## src/rtl/output_port_bank.sv

```systemverilog
// output_port_bank: a bank of CHANNELS output latches loaded from the system bus.
// A scan multiplexer time-shares one digit bus across the latches and inserts
// one blank cycle at every digit change.
module output_port_bank #(
    parameter  int WIDTH    = 8,
    parameter  int CHANNELS = 4,
    parameter  int SCAN_DIV = 16,
    localparam int SEL_W    = $clog2(CHANNELS)
) (
    input  logic                         CLK,
    input  logic                         CLR,
    input  logic [WIDTH-1:0]             bus_input,
    input  logic                         L_O_bar,
    input  logic [SEL_W-1:0]             sel,
    input  logic                         blank,
    output logic [CHANNELS*WIDTH-1:0]    display_output,
    output logic [WIDTH-1:0]             scan_data,
    output logic [CHANNELS-1:0]          scan_enable_bar,
    output logic [CHANNELS-1:0]          updated
);

    localparam int                 PRE_W         = $clog2(SCAN_DIV);
    localparam logic [PRE_W-1:0]   PRE_LAST      = PRE_W'(SCAN_DIV - 1);
    localparam logic [SEL_W-1:0]   DIGIT_LAST    = SEL_W'(CHANNELS - 1);
    localparam logic [SEL_W:0]     CHANNEL_COUNT = (SEL_W + 1)'(CHANNELS);

    logic [WIDTH-1:0]    latch_q [CHANNELS];
    logic [WIDTH-1:0]    latch_d [CHANNELS];
    logic [CHANNELS-1:0] updated_q;
    logic [CHANNELS-1:0] updated_d;
    logic [PRE_W-1:0]    prescaler_q;
    logic [PRE_W-1:0]    prescaler_d;
    logic [SEL_W-1:0]    digit_q;
    logic [SEL_W-1:0]    digit_d;
    logic                load_valid;
    logic                prescaler_wrap;

    // Decode the load strobe; a select beyond the last channel loads nothing.
    always_comb begin
        load_valid = !L_O_bar && ({1'b0, sel} < CHANNEL_COUNT);
        for (int i = 0; i < CHANNELS; i++) begin
            latch_d[i]   = latch_q[i];
            updated_d[i] = 1'b0;
            if (load_valid && (sel == SEL_W'(i))) begin
                latch_d[i]   = bus_input;
                updated_d[i] = 1'b1;
            end
        end
    end

    // Prescaler free-runs; the digit steps only when the prescaler wraps.
    always_comb begin
        prescaler_wrap = (prescaler_q == PRE_LAST);
        prescaler_d    = prescaler_wrap ? '0 : prescaler_q + 1'b1;
        digit_d        = digit_q;
        if (prescaler_wrap) begin
            digit_d = (digit_q == DIGIT_LAST) ? '0 : digit_q + 1'b1;
        end
    end

    // All state clears immediately on CLR so no partial load can survive.
    always_ff @(posedge CLK or posedge CLR) begin
        if (CLR) begin
            for (int i = 0; i < CHANNELS; i++) begin
                latch_q[i] <= '0;
            end
            updated_q   <= '0;
            prescaler_q <= '0;
            digit_q     <= '0;
        end else begin
            for (int i = 0; i < CHANNELS; i++) begin
                latch_q[i] <= latch_d[i];
            end
            updated_q   <= updated_d;
            prescaler_q <= prescaler_d;
            digit_q     <= digit_d;
        end
    end

    // Scan outputs: prescaler==0 is the blanking cycle that hides the digit change.
    always_comb begin
        scan_data       = '0;
        scan_enable_bar = '1;
        for (int i = 0; i < CHANNELS; i++) begin
            if (digit_q == SEL_W'(i)) begin
                scan_data = latch_q[i];
                if (!blank && (prescaler_q != '0)) begin
                    scan_enable_bar[i] = 1'b0;
                end
            end
        end
    end

    for (genvar g = 0; g < CHANNELS; g++) begin : g_display
        assign display_output[g*WIDTH +: WIDTH] = latch_q[g];
    end

    assign updated = updated_q;

endmodule

```

## config.mk

```make
export PLATFORM = ihp-sg13g2
export DESIGN_NAME = output_port_bank
export DESIGN_NICKNAME = d
export VERILOG_FILES = /design/src/rtl/output_port_bank.sv
export SDC_FILE = /design/constraint.sdc
export NUM_CORES = 1
export LEC_CHECK = 0
export BUFFER_PORTS_ARGS = -buffer_cell sg13g2_buf_1
export CAP_MARGIN = 20
export CORE_MARGIN = 20
export CORE_UTILIZATION = 51
export CTS_BUF_LIST = sg13g2_buf_8 sg13g2_buf_16
export DETAILED_ROUTE_END_ITERATION = 8
export PLACE_DENSITY_LB_ADDON = 0.12
export SKIP_CTS_REPAIR_TIMING = 1
export SLEW_MARGIN = 20
export SYNTH_ARGS = -nofsm -noshare
export SYNTH_HDL_FRONTEND = slang
export SYNTH_SLANG_ARGS = --single-unit
```

## constraint.sdc

```tcl
create_clock -name CLK -period 1.4 [get_ports CLK]
set_input_delay 0.14 -clock CLK [delete_from_list [all_inputs] [get_ports CLK]]
set_output_delay 0.14 -clock CLK [all_outputs]
set_load 0.02 [all_outputs]
```

==> flow_summary_export.csv <==
group,metric,value,unit
floorplan,die_x_extent,120,um
clock_network,worst_setup_hold_path_clk_slew,0.03,ns
clock_network,tritoncts.num_buffers,9,
floorplan,coreArea,0.00606,mm^2
synth,post_synthesis_average_cell_area,28.6,um^2
detailed_routing,detail_route.vias_per_cell,5.99,
placement,place.gp.congestion,0.544,
worst_setup_path,timing.critical_path.to_type,"output pin",
detailed_routing,count_of_unresolved_drc_violations_after_routing,0,
final_layout,most-common-layout-cells,"73 x buf_1, 42 x dfrbpq_1, 25 x mux2_1, 11 x inv_1, 9 x buf_8",
timing,final.period_utilization,0.854,
global_route,number_of_global_route_vias_before_repair,1380,
timing,finalClockSkew,0.000587,ns
worst_setup_path,crit_arrival,1.06,ns
final_layout,layout-drive-gt1-share,0.101,
floorplan,taps,0,
floorplan,boundaryPins,62,
timing,timing_hold_violations_final,0,
synth,yosysWarnings,1,
final_layout,syn2layout_area_growth,21.5,%
worst_setup_path,worstPathRequired,1.26,ns
final_layout,finalNetCount,209,
synth,synth.lib_cells_used.distinct,17,
detailed_routing,detailedRoute.firstPassIterationCount,4,
global_route,global_route_wire_length_before_repair,9800,um
final_layout,most_common_cell_after_layout_fill_and_taps_aside,"buf_1",
timing,setup-tns-final,0,ns
final_layout,diodes,0,
placement,count_of_buffers_inserted_at_the_top_level_ports,61,
worst_setup_path,timing_worst_setup_path_type,"reg2out",
placement,place_worst_setup_slack,0.375,ns
detailed_routing,detailedRoute.firstIterationViolations,41,
global_route,grt_max_degree,9,
floorplan,dieArea,0.0145,mm^2
detailed_routing,wl_per_cell,31.6,um
worst_setup_path,startpoint_type,"register",
global_route,antenna_violations_before_repair,0,
clock_network,clock_latency,0.16,ns
final_layout,final-instance-count-excl-fill,199,
global_route,grt-ovfl-total,0,
synth,synthesis.nets,129,
global_route,overall_routing_resource_usage,0.0631,
synth,mappedNetlistArea,0.00329,mm^2
timing,maximum_clock_frequency,837,MHz
final_layout,multi_input_comb_area,0.00112,mm^2
timing,setup_repair_after_global_routing_missed_its_margin,"no",
placement,dpl.hpwl,5020,um
floorplan,die_h,120,um
pwr,total_power_per_unit_cell_area,786,mW/mm^2
pwr,vdd_ir_drop_max,2850,uV
clock_network,cts_root_buf,"buf_8",
final_layout,fill_cells,295,
timing,pins_over_their_fanout_limit,0,
clock_network,clock_tree.htree_level_count,3,
placement,placedCellCount,184,
detailed_routing,vias,1193,
timing,actual_slew_at_the_worst_max_slew_pin,0.380,ns
detailed_routing,drt-total-wl,6290,um
timing,max_slew_margin,0.849,
worst_hold_path,hp-class,"in2reg",
worst_setup_path,worstPathMaxFanout,8,
synth,synthesis.instances,115,
timing,post-route-min-period,1.20,ns
clock_network,cts_sinks,42,
job,max_cap_viol_count,0,
clock_network,cts-root-to-sink-buffers,2,
timing,final_critical_path_setup_slack,0.205,ns
final_layout,ff_latch_area,0.00206,mm^2
pwr,power_leakage,0.153,uW
clock_network,cts_tree,"built",
floorplan,initial_core_util,0.543,
detailed_routing,drt.antenna.violating_nets,0,
synth,ys_seq_elements,42,
timing,count_of_pins_over_their_slew_limit,0,
floorplan,rows,20,
status,result_of_the_run,"finished clean",
synth,ys_seq_area_frac,0.625,
timing,fin_worst_hold_slack,0.200,ns
timing,setup_viol,0,
==> worst paths after layout <==
path | startpoint | to | slack [ns] | cells past startpoint
max in group asynchronous | CLR | display_output[17]$_DFFE_PP0P_ | 0.65 | 4
max | digit_q[1]$_DFFE_PP0P_ | scan_data[4] | 0.20 | 3
max reg2reg | digit_q[0]$_DFFE_PP0P_ | digit_q[1]$_DFFE_PP0P_ | 0.39 | 4
min | sel[1] | updated[1]$_DFF_PP0_ | 0.20 | 2
min reg2reg | prescaler_q[2]$_DFF_PP0_ | prescaler_q[2]$_DFF_PP0_ | 0.31 | 1
min in group asynchronous | CLR | digit_q[1]$_DFFE_PP0P_ | 0.30 | 2
==> final cells by class <==
class,count,share of cell area
clock inverter,6,0.00817
timing repair buffer,75,0.137
inverter,5,0.00681
sequential,42,0.515
clock buffer,9,0.0531
multi-input combinational,62,0.280
==> sequential cells by signal, indices dropped and copies added (netlist names) <==
| name | flops |
|---|---|
| display_output | 32 |
| digit_q | 2 |
| updated | 4 |
| prescaler_q | 4 |
==> metrics by stage <==
step           power, uW  utilization  instance area, um^2
2_1_floorplan       2190            -                 3290
3_3_place_gp        2360        0.619                 3750
3_5_place_dp        2380        0.619                 3750
4_1_cts             3170        0.660                 4000
5_1_grt             3260        0.660                 4000
6_report            3140        0.660                 4000
==> Yosys cell counts <==
cell type	n	area [um^2]
nand4_1	1	10.9
xor2_1	2	29.0
mux2_2	7	140
mux4_1	8	305
dfrbpq_1	42	2060
buf_4	3	43.5
inv_1	5	27.2
xnor2_1	3	43.5
nor2_1	3	21.8
mux2_1	25	454
buf_8	1	23.6
nand2_1	5	36.3
nor3_1	2	18.1
buf_2	2	18.1
nand3_1	3	27.2
nor4_1	1	10.9
nor2b_2	2	25.4
==> metal layers <==
layer	vias to the layer above	global-route usage	part of all wire	wire length (um)
Metal1	618	-	-	-
Metal2	573	0.152	0.53	3320
Metal4	0	0	0	0
Metal5	-	0	0	0
Metal3	2	0.106	0.47	2960
==> worst max-delay path: stages, from the launching register on <==
cell and delay [ns]:
dfrbpq_1 0.36, buf_1 0.22, mux4_1 0.17, buf_1 0.13
==> kinds of logic (layout without fill, tap and decap cells) <==
logic type	count (synthesis)	after routing	synth area share
xor gates and xnor gates	5	5	0.0221
and+or+nand+nor	17	17	0.0458
buffers and inverters	11	95	0.0342
muxes	40	40	0.273
DFF	42	42	0.625
==> power breakdown <==
group          total, uW  switching (uW)  internal [uW]
clock                790             305            485
combinational        452             247            205
sequential          1900            82.6           1820
total               3140             635           2510
Note: power is estimated with default switching activity, not from simulation.
